==> src/rtl/a_reg_wr_arb_pkg.sv <==
// Shared constants and helpers for register-bank users and the write arbiter.
package a_reg_wr_arb_pkg;

   localparam int unsigned A_REG_SIZE = 8;
   localparam int unsigned A_REG_NREG = 8;

   // Ceiling log2, minimum 0; used for address and pointer widths.
   function automatic int unsigned clog2(input int unsigned n);
      int unsigned r;
      r = 0;
      for (int unsigned i = 0; i < 32; i++) begin
         if ((32'd1 << i) < n) r = i + 1;
      end
      return r;
   endfunction

endpackage

==> src/rtl/a_reg_wr_arb_lat_reg.sv <==
// Single enabled register of the configuration bank.
module a_lat_reg #(
   parameter int unsigned      SIZE    = 8,
   parameter logic [SIZE-1:0]  RST_VAL = '0
) (
   input  logic            clk,
   input  logic            rst_n,
   input  logic            ena_i,
   input  logic [SIZE-1:0] d_i,
   output logic [SIZE-1:0] q_o
);

   logic [SIZE-1:0] q_q;

   // Load on enable, hold otherwise.
   always_ff @(posedge clk or negedge rst_n) begin
      if (!rst_n)     q_q <= RST_VAL;
      else if (ena_i) q_q <= d_i;
   end

   assign q_o = q_q;

endmodule

==> src/rtl/a_reg_wr_arb_rr_arb.sv <==
// Round-robin picker: first eligible requester at or after ptr_i, wrapping.
module a_rr_arb
   import a_reg_wr_arb_pkg::*;
#(
   parameter  int unsigned NREQ = 4,
   localparam int unsigned PW   = clog2(NREQ)
) (
   input  logic [NREQ-1:0] elig_i,
   input  logic [PW-1:0]   ptr_i,
   output logic [NREQ-1:0] win_o,
   output logic            valid_o
);

   // Scan from the pointer upward; the first eligible bit wins.
   always_comb begin : pick
      int unsigned idx;
      idx     = 0;
      win_o   = '0;
      valid_o = 1'b0;
      for (int unsigned k = 0; k < NREQ; k++) begin
         idx = (32'(ptr_i) + k) % NREQ;
         if (!valid_o && elig_i[idx]) begin
            win_o[idx] = 1'b1;
            valid_o    = 1'b1;
         end
      end
   end

endmodule

==> src/rtl/a_reg_wr_arb.sv <==
// Shared write controller: round-robin arbitration, one registered write per
// cycle into an NREG x SIZE bank, combinational read port.
module a_reg_wr_arb
   import a_reg_wr_arb_pkg::*;
#(
   parameter  int unsigned     NREQ    = 4,
   parameter  int unsigned     NREG    = A_REG_NREG,
   parameter  int unsigned     SIZE    = A_REG_SIZE,
   parameter  logic [SIZE-1:0] RST_VAL = '0,
   localparam int unsigned     AW      = clog2(NREG)
) (
   input  logic                 clk,
   input  logic                 rst_n,
   input  logic [NREQ-1:0]      req,
   input  logic [NREQ*AW-1:0]   waddr,
   input  logic [NREQ*SIZE-1:0] wdat,
   input  logic [NREG-1:0]      lock,
   output logic [NREQ-1:0]      gnt,
   output logic                 err,
   input  logic [AW-1:0]        raddr,
   output logic [SIZE-1:0]      rdat
);

   localparam int unsigned PW = clog2(NREQ);

   logic [PW-1:0]   ptr_q, ptr_d;
   logic [NREQ-1:0] gnt_q, gnt_d;
   logic            err_q, err_d;
   logic [AW-1:0]   wr_addr_q, wr_addr_d;
   logic [SIZE-1:0] wr_dat_q, wr_dat_d;
   logic            wr_ok_q, wr_ok_d;
   logic [NREQ-1:0] elig, win;
   logic            win_vld;
   logic            wen;
   logic [NREG-1:0] ena;
   logic [SIZE-1:0] bank [NREG];

   // A requester in its grant cycle is masked so a held req is not re-granted.
   assign elig = req & ~gnt_q;

   a_rr_arb #(.NREQ(NREQ)) u_arb (
      .elig_i  (elig),
      .ptr_i   (ptr_q),
      .win_o   (win),
      .valid_o (win_vld)
   );

   // Capture winner's address/data and decide write-vs-drop at the decision edge.
   always_comb begin : decide
      logic [AW-1:0] a;
      a         = '0;
      gnt_d     = win;
      ptr_d     = ptr_q;
      err_d     = 1'b0;
      wr_addr_d = wr_addr_q;
      wr_dat_d  = wr_dat_q;
      wr_ok_d   = 1'b0;
      for (int unsigned i = 0; i < NREQ; i++) begin
         if (win[i]) begin
            a         = waddr[i*AW +: AW];
            wr_addr_d = a;
            wr_dat_d  = wdat[i*SIZE +: SIZE];
            ptr_d     = (i == NREQ - 1) ? '0 : PW'(i + 1);
         end
      end
      if (win_vld) begin
         // Out-of-range addresses never match, leaving wr_ok_d low.
         for (int unsigned j = 0; j < NREG; j++) begin
            if (a == AW'(j)) wr_ok_d = ~lock[j];
         end
         err_d = ~wr_ok_d;
      end
   end

   // Arbitration state, grant/err pulses and the pending write.
   always_ff @(posedge clk or negedge rst_n) begin
      if (!rst_n) begin
         ptr_q     <= '0;
         gnt_q     <= '0;
         err_q     <= 1'b0;
         wr_addr_q <= '0;
         wr_dat_q  <= '0;
         wr_ok_q   <= 1'b0;
      end else begin
         ptr_q     <= ptr_d;
         gnt_q     <= gnt_d;
         err_q     <= err_d;
         wr_addr_q <= wr_addr_d;
         wr_dat_q  <= wr_dat_d;
         wr_ok_q   <= wr_ok_d;
      end
   end

   assign wen = (|gnt_q) & wr_ok_q;

   for (genvar g = 0; g < NREG; g++) begin : g_reg
      assign ena[g] = wen & (wr_addr_q == AW'(g));
      a_lat_reg #(.SIZE(SIZE), .RST_VAL(RST_VAL)) u_reg (
         .clk   (clk),
         .rst_n (rst_n),
         .ena_i (ena[g]),
         .d_i   (wr_dat_q),
         .q_o   (bank[g])
      );
   end

   // Read mux; unpopulated addresses return the reset value.
   always_comb begin
      rdat = RST_VAL;
      for (int unsigned i = 0; i < NREG; i++) begin
         if (raddr == AW'(i)) rdat = bank[i];
      end
   end

   assign gnt = gnt_q;
   assign err = err_q;

endmodule

==> config.mk <==
export PLATFORM = asap7
export DESIGN_NAME = a_reg_wr_arb
export DESIGN_NICKNAME = d
export VERILOG_FILES = /design/src/rtl/a_reg_wr_arb_pkg.sv /design/src/rtl/a_reg_wr_arb_lat_reg.sv /design/src/rtl/a_reg_wr_arb_rr_arb.sv /design/src/rtl/a_reg_wr_arb.sv
export SDC_FILE = /design/constraint.sdc
export NUM_CORES = 1
export LEC_CHECK = 0
export BUFFER_PORTS_ARGS = -buffer_cell BUFx2_ASAP7_75t_R
export CORE_MARGIN = 1
export CORE_UTILIZATION = 53
export CORNER = BC
export CTS_CLUSTER_DIAMETER = 40
export CTS_CLUSTER_SIZE = 30
export DETAILED_ROUTE_END_ITERATION = 7
export PLACE_DENSITY = 0.87
export SYNTH_ARGS = -nofsm -noshare
export SYNTH_HDL_FRONTEND = slang
export SYNTH_SLANG_ARGS = --single-unit
==> constraint.sdc <==
# times in ps, capacitances in fF
create_clock -name clk -period 200 [get_ports clk]
set_input_delay 10 -clock clk [delete_from_list [all_inputs] [get_ports clk]]
set_output_delay 10 -clock clk [all_outputs]
set_load 1 [all_outputs]
; Word level (Yosys, flattened, before mapping)
; Cells that the tools add are included.
[classes]
shifts = 0
order_cmp = 8
bitwise = 23
n_eq_ne = 21
n_reduce_logical = 15
n_mux = 59
div = 0
addsub = 3
n_mul = 0
[op_table]
columns = op, n
row1 = 8-bit two-way mux, 12
row2 = "3-bit equality test, second input constant", 12
row3 = 3-bit two-way mux, 8
row4 = 1-bit two-way mux, 23
row5 = "3-bit by 2-bit equality test with 1-bit output, second input constant", 6
row6 = 4-bit two-way mux, 4
row7 = "2-bit by 3-bit < comparator with 1-bit output, second input constant", 4
row8 = 4-bit OR, 3
row9 = 1-bit AND, 9
row10 = "3-bit by 1-bit equality test with 1-bit output, second input constant", 3
row11 = 3-bit zero test, 3
row12 = 1-bit inverter, 9
row13 = 1-bit binary-select mux with 2-bit select, 4
row14 = 1-bit demux with 2-bit select, 4
row15 = "2-bit by 1-bit >= comparator with 1-bit output, second input constant", 4
row16 = 2-bit two-way mux, 4
row17 = 1-bit logical AND, 7
row18 = "2-bit adder, second input constant", 2
row19 = 4-bit AND, 1
row20 = 4-bit inverter, 1
row21 = 4-bit nonzero test, 1
row22 = 4-bit OR reduction, 1
row23 = 1-bit zero test, 3
row24 = "2-bit by 1-bit adder with 2-bit output, second input constant", 1
[totals]
wordCells = 143
rom_bits = 0
latch_bits = 0
ramBits = 0
input_bits = 61
memories = 0
register_bits = 83

; Depth between registers and ports, before layout
; Gate-level depths: netlist of the first run.
[depth]
depth_word = 30
ltp_mapped = 10

; Hierarchy
; From an unflattened synthesis of the first run, not the netlist that was laid out.
[hier_totals]
cells_unflattened = 556
area_unflattened_um2 = 73.731
[by_module_without_submodules]
columns = module, cells_per_inst, area_per_inst_um2, instances, seq_area_each_um2
row1 = a_lat_reg, 35, 5.278, 8, 3.033
row2 = a_reg_wr_arb, 256, 29.350, 1, 7.203
row3 = a_rr_arb, 20, 2.158, 1, 0.000

; Worst setup path before layout of the first run
; OpenSTA, ideal clock, no wires.
[synth_path]
kind = register -> register
start = register gnt_q[1] (netlist: gnt[1])
end = register err_q (netlist: err)
setup_ps = 14.7
path_stages_with_launch = 8
required_ps = 185.3
path_slack_ps = -25.8
n_path_buf = 0
t_arrival_ps = 211.1
path_cell_list = DFFASRHQNx1 AND2x2 NAND3x1 NAND2x2 AO222x2 AO21x1 AOI211x1 OA21x2
[synth_between]
elab_chain_len = 30
[synth_rtl]
columns = element, line_no
row1 = from (decl), a_reg_wr_arb.sv:27  ; logic [NREQ-1:0] gnt_q, gnt_d;
row2 = from (signal assigned), a_reg_wr_arb.sv:86  ; gnt_q <= gnt_d;
row3 = 4-bit inverter *, a_reg_wr_arb.sv:39  ; assign elig = req & ~gnt_q;
row4 = 4-bit AND *, a_reg_wr_arb.sv:39
row5 = 1-bit binary-select mux with 2-bit select, a_reg_wr_arb_rr_arb.sv:22  ; if (!valid_o && elig_i[idx]) begin
row6 = 1-bit two-way mux (not written as such), a_reg_wr_arb_rr_arb.sv:22
row7 = 1-bit two-way mux, a_reg_wr_arb_rr_arb.sv:22
row8 = 1-bit zero test, a_reg_wr_arb_rr_arb.sv:22
row9 = 1-bit logical AND, a_reg_wr_arb_rr_arb.sv:22
row10 = 1-bit two-way mux, a_reg_wr_arb_rr_arb.sv:22
row11 = [5 not listed], --
row12 = 4-bit two-way mux, a_reg_wr_arb_rr_arb.sv:22
row13 = 3-bit two-way mux (4 in series), a_reg_wr_arb.sv:59  ; if (win[i]) begin
row14 = 3-bit zero test, a_reg_wr_arb.sv:69  ; if (a == AW'(j)) wr_ok_d = ~lock[j];
row15 = 1-bit two-way mux (8 in series), a_reg_wr_arb.sv:69
row16 = 1-bit two-way mux, a_reg_wr_arb.sv:66  ; if (win_vld) begin
row17 = 1-bit inverter, a_reg_wr_arb.sv:71  ; err_d = ~wr_ok_d;
row18 = 1-bit two-way mux *, a_reg_wr_arb.sv:66
row19 = via err_d, a_reg_wr_arb.sv:28  ; logic err_q, err_d;
row20 = to (signal assigned), a_reg_wr_arb.sv:87  ; err_q <= err_d;
row21 = to (decl), a_reg_wr_arb.sv:28
; Mark *: on every way through the listed nets, which the timed path passes. The rest lies on a longest branch. The select of a mux whose other input is x is not followed.
; A chain may end at the register's enable or synchronous reset.

; Worst setup path in the final report of the first run
[layout_path]
start = register gnt_q[2] (netlist: gnt[2])
end = register err_q (netlist: err)
; The elaborated chain is that of the path after synthesis.

==> impl_metrics.yaml, run 1 <==
timing:
  fin_tns_setup_ps: -1042
  hold_ws_ps: 1.91
  setup_violations: 80
  finalHoldViolCount: 0
  rsz0062_at_grt: "yes"
  min_period_over_period: 1.16
  skew_ps: 3.48
  fin_ws_ps: -32.0
  maxSlewViolCount: 0
  worstMarginPinSlew_ps: 185
  slew-limit-headroom: 0.421
  min_period_ps: 232
  achievable-frequency_mhz: 4310
worst_setup_path:
  worstSetupStartpointType: "flip-flop"
  ff2ff_setup_slack_ps: -32
  critPathTopFamily: "compound AO/OA/AOI/OAI gates"
  worstSetupPathType: "flip-flop to flip-flop"
  crit_arrival_ps: 267
  cpPeakStageDelay_ps: 46
  critPathMostFrequentCell: "BUFx6f"
  crit_path_end_kind: "flip-flop"
  regToRegStartpoint: "gnt[2]$_DFF_PN0_"
  reg2reg_to: "err$_DFF_PN0_"
  endpoint: "err$_DFF_PN0_"
  required_ps: 235
  path_cells: "BUFx6f > AND2x4 > OA211x2 > OR3x2 > BUFx6f > AO21x1 > AOI211x1 > OA21x2"
  slowest_stage: "DFFASRHQNx1"
  critical_path_depth: 8
  critPathBufInv: 2
  reg2regPathDepth: 8
  cp-startpoint: "gnt[2]$_DFF_PN0_"
  crit_fanout: 6
synthesis:
  synth_area_leader_cell: "DFFASRHQNx1"
  async_reset_ff_frac: 1.00
  synth_area_leaders: "DFFASRHQNx1 43%, AOI21x1 11%, AND2x2 9.7%"
  synth_top_area_frac: 0.431
  yosys_warnings: 1
  synth_most_common_cell: "DFFASRHQNx1"
  yosysSeqAreaShare: 0.431
  synthTopCellsByCount: "83 x DFFASRHQNx1, 81 x AND2x2, 68 x AOI21x1"
  synth_cells: 505
  synthDistinctLibCells: 40
  syn_area_sq_um: 73.0
  synthFlopType: "DFFASRHQNx1"
  avgSynthCellArea_sq_um: 0.145
  yosys_register_bits: 83
final_layout:
  antenna_cells: 0
  postLayoutCoreUtil: 0.700
  area_growth_pct: 29.7
  multiInputGateArea_sq_um: 42.2
  nFillCells: 547
  nets: 772
  drive_gt1_frac: 0.462
  seqCellArea_sq_um: 31.5
  stdcell_count: 802
power:
  ir_drop_mv: 13.5
  p_sw_mw: 1.55
  clkPwrFrac: 0.097
  leakage_nw: 53.8
  p_sw_frac: 0.384
  seqPwrFrac: 0.386
  powerDensity_nw_per_um2: 42500
  p_int_mw: 2.48
  combPwrFrac: 0.517
placement:
  dpl.cell_count: 746
  portBuffers: 73
  dp.final_hpwl_um: 1260
  finalWeightedCongestion: 0.557
floorplan:
  die_h_um: 13.7
  die_width_um: 13.7
  io_pins: 74
  initial_utilization: 0.539
  die_area_sq_um: 189
  core_sq_um: 135
  num_rows: 43
route:
  final_antenna_net_count: 0
  post_drt_wl_per_cell_um: 2.18
  drtIter0Drc: 150
  drc: 0
  num_vias: 5865
  viasPerCell: 7.31
  drt_first_pass_iters: 4
  wirelength_um: 1750
outcome:
  outcome: "complete, but fails checks"
  violations: "negative setup slack"
clock_network:
  cts_made_buffers: 9
  cts_tree: "done"
  cts_buffer_depth: 2
  cts_root_buf: "BUFx4"
  clk_latency_ps: 49
  htreeDepth: 3
  clkTransAtPathRegs_ps: 20
  clock-sinks: 83
global_routing:
  grt.overflow.total: 0
  grt_use_total: 0.112
  grt_max_degree: 70
  grt_pass1_vias: 5475
  grt_pass1_wl_um: 2740
run:
  max_cap_viol_count: 0
worst_hold_path:
  whs_path_depth: 4
  hold_class: "input port to flip-flop"
==> area by class of cell <==
| class | instances | share of cell area |
|---|---|---|
| multi-input cells | 361 | 0.445 |
| flip-flops and latches | 83 | 0.332 |
| repair buffers | 146 | 0.128 |
| tie cells | 83 | 0.0383 |
| well taps | 86 | 0.0265 |
| clock buffers | 13 | 0.0145 |
| inverters | 27 | 0.0128 |
| clock inverters | 3 | 0.00277 |
==> state kept, by name, summed over array words and instances, names as in the netlist <==
name / cells
wr_ok_q: 1
wr_dat_q: 8
g.u_reg.q_o: 64
err: 1
ptr_q: 2
wr_addr_q: 3
gnt: 4
==> cells by family (layout without fill, tap and decap cells) <==
family	after synthesis	count (layout)	share of synthesized area
other	1	83	0.000599
and+or+nand+nor	193	193	0.245
buffers and inverters	60	189	0.0541
AOI/OAI and AO/OA	168	168	0.269
DFF	83	83	0.431
==> worst min-delay path: stages <==
cell    delay [ps]
BUFx2           11
BUFx2           12
AO21x1          14
OA21x2          16
==> power groups by stage <==
stage | Clock, mW | Combinational (mW) | Sequential (mW)
after floorplan | 0 | 1.60 | 1.35
after global placement | 0 | 1.72 | 1.51
after detailed placement | 0 | 1.76 | 1.52
after CTS | 0.389 | 1.96 | 1.52
after global routing | 0.406 | 2.15 | 1.57
final | 0.390 | 2.08 | 1.56
==> worst min path at each step <==
stage	start	endpoint
6_report	wdat[30]	wr_dat_q[6]$_DFFE_PN0P_
3_3_place_gp	rst_n	g_reg[0].u_reg.q_o[7]$_DFFE_PN0P_
5_1_grt	wdat[30]	wr_dat_q[6]$_DFFE_PN0P_
4_1_cts	wdat[25]	wr_dat_q[1]$_DFFE_PN0P_
3_5_place_dp	rst_n	g_reg[0].u_reg.q_o[7]$_DFFE_PN0P_
2_1_floorplan	rst_n	err$_DFF_PN0_
==> layer usage <==
| layer | vias to the layer above | wire length (um) | GRT usage |
|---|---|---|---|
| M5 | 0 | 52 | 0.0319 |
| M4 | 51 | 211 | 0.0320 |
| M2 | 3210 | 559 | 0.242 |
| M3 | 518 | 927 | 0.240 |
| M7 | - | 0 | 0 |
| M6 | 0 | 0 | 0 |
| M1 | 2086 | - | - |
==> cells in the final DEF (no fill, tap or decap), types with 21 or more instances in the layout <==
master / count
BUFx2: 97
TIEHIx1: 83
AND2x4: 65
INVx1: 25
OA211x2: 21
DFFASRHQNx1: 83
BUFx3: 39
AOI21x1: 68
OR3x1: 22
AO21x1: 33
NAND2x1: 32
==> repair_timing <==
action / CTS / global route
gates cloned: 0 / 2
hold buffers: 23 / 3
hold endpoints to repair: 26 / 6
setup endpoints to repair: 82 / 83
resized for setup: 57 / 35
pin swaps: 28 / 11
setup buffers: 5 / 7
==> per-stage QoR <==
stage	setup WS [ps]	total power, mW	area, sq um
after floorplan	-21.9	2.95	76.9
after global placement	-22.9	3.23	85.4
after global routing	-35.4	4.13	94.8
after CTS	-28.8	3.87	92.1
final	-32.0	4.03	94.8
after detailed placement	-29.7	3.27	85.4
No activity file was read; power rests on OpenSTA's default activity.
==> inputs of run 2 (changes only) <==
- SETUP_SLACK_MARGIN: default -> 30.0
==> run 2 against run 1 <==
Net effect: combinational power up 8%; the flow still finishes with violations (negative setup slack); clock power up 5.1%; non-clock buffer count up 19; final area up 2.5%; largest power group unchanged; highest routed layer unchanged; clock-buffer cell count down 1.
==> impl_metrics.yaml, run 2 (same netlist as run 1, synthesis figures left out) <==
outcome:
  outcome: "complete, but fails checks"
  violations: "negative setup slack"
global_routing:
  grt_pass1_vias: 5584
  grt_max_degree: 28
  grt.overflow.total: 0
  grt_pass1_wl_um: 2920
  grt_use_total: 0.120
clock_network:
  cts_root_buf: "BUFx4"
  clkTransAtPathRegs_ps: 20
  htreeDepth: 3
  clock-sinks: 83
  cts_tree: "done"
  clk_latency_ps: 48
  cts_made_buffers: 9
  cts_buffer_depth: 2
worst_hold_path:
  hold_class: "input port to async pin"
route:
  viasPerCell: 7.32
  drc: 0
  post_drt_wl_per_cell_um: 2.29
  drtIter0Drc: 170
  num_vias: 6000
  wirelength_um: 1880
  drt_first_pass_iters: 4
  final_antenna_net_count: 0
timing:
  skew_ps: 3.44
  min_period_over_period: 1.15
  fin_tns_setup_ps: -1634
  slew-limit-headroom: 0.682
  fin_ws_ps: -29.7
  rsz0062_at_grt: "yes"
  achievable-frequency_mhz: 4350
  setup_violations: 81
  hold_ws_ps: 1.25
  maxSlewViolCount: 0
  min_period_ps: 230
  worstMarginPinSlew_ps: 102
  finalHoldViolCount: 0
placement:
  placed_area_sq_um: 85.9
  dpl.cell_count: 750
  finalWeightedCongestion: 0.559
  portBuffers: 73
  dp.final_hpwl_um: 1300
final_layout:
  largest_reg_flops: 64
  final_common_cell: "BUFx2"
  nets: 791
  final_cell_mix: "89 x BUFx2, 83 x DFFASRHQNx1, 83 x TIEHIx1"
  antenna_cells: 0
  stdcell_count: 820
  final_area_sq_um: 97.1
  drive_gt1_frac: 0.477
  area_growth_pct: 33.0
floorplan:
  die_area_sq_um: 189
  die_h_um: 13.7
  initial_utilization: 0.539
  num_rows: 43
  die_width_um: 13.7
  core_sq_um: 135
  io_pins: 74
worst_setup_path:
  required_ps: 244
  reg2regPathDepth: 9
  regToRegStartpoint: "gnt[2]$_DFF_PN0_"
  crit_arrival_ps: 274
  crit_fanout: 6
  worstSetupStartpointType: "flip-flop"
  worstSetupPathType: "flip-flop to flip-flop"
  ff2ff_setup_slack_ps: -30
  crit_path_end_kind: "flip-flop"
  reg2reg_to: "wr_dat_q[0]$_DFFE_PN0P_"
run:
  max_cap_viol_count: 0
power:
  powerDensity_nw_per_um2: 43400
  ir_drop_mv: 16.2
  leakage_nw: 56.5
==> run 2: per-layer routing <==
metal	track usage	routed length [um]	vias to the layer above
M7	0	0	-
M6	0	0	0
M5	0.0315	49	0
M4	0.0254	246	47
M3	0.264	1030	572
M2	0.261	557	3257
M1	-	-	2124
==> run 2: where the power goes <==
part	switching [mW]	internal (mW)
registers	0.414	1.14
clock network	0.220	0.190
logic	0.960	1.29
total	1.59	2.62
==> run 2: repair_timing <==
item,in CTS,in global routing
endpoints found under the setup margin,88,90
pin swaps,26,22
setup buffers,19,9
endpoints found under the hold margin,39,6
gates cloned,2,1
hold buffers,18,6
resized for setup,90,13
==> run 2: worst max-delay path, stage by stage (launching register included) <==
cell,delay (ps)
DFFASRHQNx1,45
BUFx6f,18
AND2x4,15
OA211x2,31
OR3x1,25
BUFx3,18
BUFx6f,14
OA211x2,22
AO21x1,17
OA21x2,17
==> run 2: final cells by class <==
type | instances | area, sq um
clock buffer | 12 | 1.46
clock inverter | 3 | 0.248
fill | 555 | 38.3
inverter | 27 | 1.24
multi-input combinational | 361 | 42.2
sequential | 83 | 31.5
tap | 86 | 2.51
tie | 83 | 3.63
timing repair buffer | 165 | 14.4
==> run 2: how the worst max path moves through the flow <==
stage,start,to,slack [ps]
5_1_grt,gnt[2]$_DFF_PN0_,wr_dat_q[0]$_DFFE_PN0P_,-34
3_5_place_dp,gnt[1]$_DFF_PN0_,err$_DFF_PN0_,-26
2_1_floorplan,ptr_q[0]$_DFFE_PN0P_,err$_DFF_PN0_,-22
4_1_cts,gnt[2]$_DFF_PN0_,err$_DFF_PN0_,-28
3_3_place_gp,ptr_q[0]$_DFFE_PN0P_,err$_DFF_PN0_,-20
6_report,gnt[2]$_DFF_PN0_,wr_dat_q[0]$_DFFE_PN0P_,-30
==> run 2: metrics by stage <==
| step | utilization | worst slack (ps) | power, mW |
|---|---|---|---|
| 6_report | 0.717 | -29.7 | 4.21 |
| 5_1_grt | 0.717 | -34.1 | 4.32 |
| 4_1_cts | 0.704 | -27.7 | 4.06 |
| 3_5_place_dp | 0.635 | -25.8 | 3.28 |
| 3_3_place_gp | 0.635 | -20.4 | 3.23 |
| 2_1_floorplan | - | -21.9 | 2.95 |
==> inputs of run 3 (changes only) <==
- SYNTH_HIERARCHICAL: default -> 1
- SYNTH_MINIMUM_KEEP_SIZE: default -> 0
==> run 3 against run 2 <==
Net effect: the flow still finishes with violations (negative setup slack); synthesized cell count up 10%; via count is 2.3% lower; clock-buffer cell count rose by 1; wire length is 6.2% lower; clock power grew 4%; critical path type unchanged; worst setup slack worse by 30 ps; fmax fell by 11%; largest cell class unchanged.
==> impl_metrics.yaml, run 3 <==
timing:
  rsz0062_at_grt: "yes"
  min_period_over_period: 1.30
  achievable-frequency_mhz: 3860
  fin_ws_ps: -59.2
  min_period_ps: 259
  worstMarginPinSlew_ps: 81.6
  slew-limit-headroom: 0.745
  skew_ps: 2.80
  finalHoldViolCount: 0
  setup_violations: 15
  maxSlewViolCount: 0
  hold_ws_ps: 1.37
final_layout:
  final_area_sq_um: 94.4
  stdcell_count: 869
  nets: 839
  final_cell_mix: "93 x BUFx2, 89 x INVx1, 83 x DFFASRHQNx1, 83 x TIEHIx1, 80 x AO21x1"
  nFillCells: 589
  postLayoutCoreUtil: 0.694
  antenna_cells: 0
  final_common_cell: "BUFx2"
  area_growth_pct: 28.0
  largest_reg_flops: 64
  drive_gt1_frac: 0.418
floorplan:
  die_h_um: 13.8
  num_rows: 43
  initial_utilization: 0.542
  io_pins: 74
  die_area_sq_um: 190
  core_sq_um: 136
  die_width_um: 13.8
worst_setup_path:
  crit_arrival_ps: 294
  crit_fanout: 8
  worstSetupPathType: "flip-flop to flip-flop"
  required_ps: 235
  reg2regPathDepth: 10
  crit_path_end_kind: "flip-flop"
  ff2ff_setup_slack_ps: -59
  worstSetupStartpointType: "flip-flop"
  regToRegStartpoint: "ptr_q[1]$_DFFE_PN0P_"
  reg2reg_to: "wr_ok_q$_DFF_PN0_"
placement:
  dp_slack_ps: -64.7
  placed_area_sq_um: 84.7
  portBuffers: 73
  finalWeightedCongestion: 0.576
  dpl.cell_count: 797
  dp.final_hpwl_um: 1160
synthesis:
  avgSynthCellArea_sq_um: 0.133
  async_reset_ff_frac: 1.00
  yosys_register_bits: 83
  yosys_warnings: 41
  synthTopCellsByCount: "96 x INVx1, 83 x DFFASRHQNx1, 80 x AO21x1"
  synth_area_leader_cell: "DFFASRHQNx1"
  synth_most_common_cell: "INVx1"
  synthFlopType: "DFFASRHQNx1"
  synth_cells: 556
  yosysSeqAreaShare: 0.427
  syn_area_sq_um: 73.7
  synthDistinctLibCells: 35
  synth_top_area_frac: 0.427
  synth_area_leaders: "DFFASRHQNx1 43%, AO21x1 9.5%, NOR2x1 9.1%"
route:
  drt_first_pass_iters: 4
  drc: 0
  drtIter0Drc: 175
  final_antenna_net_count: 0
  num_vias: 5865
  post_drt_wl_per_cell_um: 2.03
  wirelength_um: 1760
  viasPerCell: 6.75
clock_network:
  cts_made_buffers: 9
  htreeDepth: 3
  clock-sinks: 83
  cts_buffer_depth: 2
  cts_root_buf: "BUFx4"
  cts_tree: "done"
  clkTransAtPathRegs_ps: 19
  clk_latency_ps: 48
power:
  p_sw_mw: 1.48
  combPwrFrac: 0.568
  ir_drop_mv: 14.5
  p_int_mw: 2.44
  powerDensity_nw_per_um2: 41500
  p_sw_frac: 0.378
  seqPwrFrac: 0.323
  clkPwrFrac: 0.109
  leakage_nw: 50.2
global_routing:
  grt_pass1_vias: 5673
  grt_use_total: 0.113
  grt_max_degree: 35
  grt.overflow.total: 0
  grt_pass1_wl_um: 2770
outcome:
  outcome: "complete, but fails checks"
  violations: "negative setup slack"
worst_hold_path:
  hold_class: "input port to async pin"
run:
  max_cap_viol_count: 0
==> run 3: cell count changes after synthesis, sizes merged, moves of 25 or more <==
cell / before / now
AO21: 33 / 104
NOR2: 7 / 77
AND2: 82 / 29
INV: 27 / 99
AOI21: 68 / 5
NAND2: 35 / 10
==> run 3: worst max-delay path: stages, from the launching register on <==
cell and delay, ps:
DFFASRHQNx1 47, INVx2 17, BUFx6f 16, OAI21x1 6
OA211x2 37, AND2x2 20, AO211x2 19, NAND2x1 12
AND4x1 27, AO211x2 19, AO221x2 23
==> run 3: final cells by class <==
type                            instances  area [sq um]  share of cell area
Timing Repair Buffer                  168          15.4               0.163
Clock buffer                           13          1.63              0.0173
Clock inverter                          3         0.219             0.00232
Tie cell                               83          3.63              0.0385
Sequential cell                        83          31.5               0.333
Tap cell                               86          2.51              0.0266
Inverter                               99          4.53              0.0481
Multi-Input combinational cell        334          35.0               0.371
==> run 3: metrics by stage <==
step | total power, mW | TNS (ps)
after floorplan | 2.89 | -520
final | 3.91 | -628
after global placement | 3.11 | -631
after CTS | 3.78 | -632
after global routing | 4.03 | -760
after detailed placement | 3.15 | -718
==> run 3: logic make-up (layout without fill, tap and decap cells) <==
kind of cell / after synthesis / in the layout / share of synthesized area
AO/OA/AOI/OAI: 181 / 181 / 0.260
AND/OR/NAND/NOR: 153 / 153 / 0.183
other: 9 / 83 / 0.00534
buffers and inverters: 130 / 283 / 0.125
flip-flops: 83 / 83 / 0.427
==> run 3: what timing repair did <==
item                                    4_1_cts  5_1_grt
pin swaps                                    24        8
setup buffers                                14        6
endpoints found under the hold margin        34        0
endpoints found under the setup margin       87       87
gates resized for setup                      63       19
hold buffers                                 26        0
gates cloned                                  8        2
==> run 3: metal layers <==
metal	global-route usage	vias to the layer above	wire, um
M5	0.0417	0	78
M3	0.246	496	934
M4	0.0344	73	224
M6	0	0	0
M1	-	2186	-
M7	0	-	0
M2	0.230	3110	522
==> run 3: worst max path at each step <==
stage | slack, ps | end | startpoint
floorplan | -61 | wr_ok_q$_DFF_PN0_ | ptr_q[1]$_DFFE_PN0P_
global placement | -57 | wr_ok_q$_DFF_PN0_ | ptr_q[1]$_DFFE_PN0P_
detailed placement | -65 | wr_ok_q$_DFF_PN0_ | ptr_q[1]$_DFFE_PN0P_
CTS | -56 | wr_ok_q$_DFF_PN0_ | ptr_q[1]$_DFFE_PN0P_
global route | -64 | wr_ok_q$_DFF_PN0_ | ptr_q[1]$_DFFE_PN0P_
finish | -59 | wr_ok_q$_DFF_PN0_ | ptr_q[1]$_DFFE_PN0P_
==> run 3: power groups by stage <==
stage,clock [mW],sequential (mW),combinational (mW)
CTS,0.429,1.25,2.10
global route,0.446,1.28,2.31
finish,0.427,1.26,2.22
global placement,0,1.25,1.85
floorplan,0,1.23,1.66
detailed placement,0,1.26,1.89
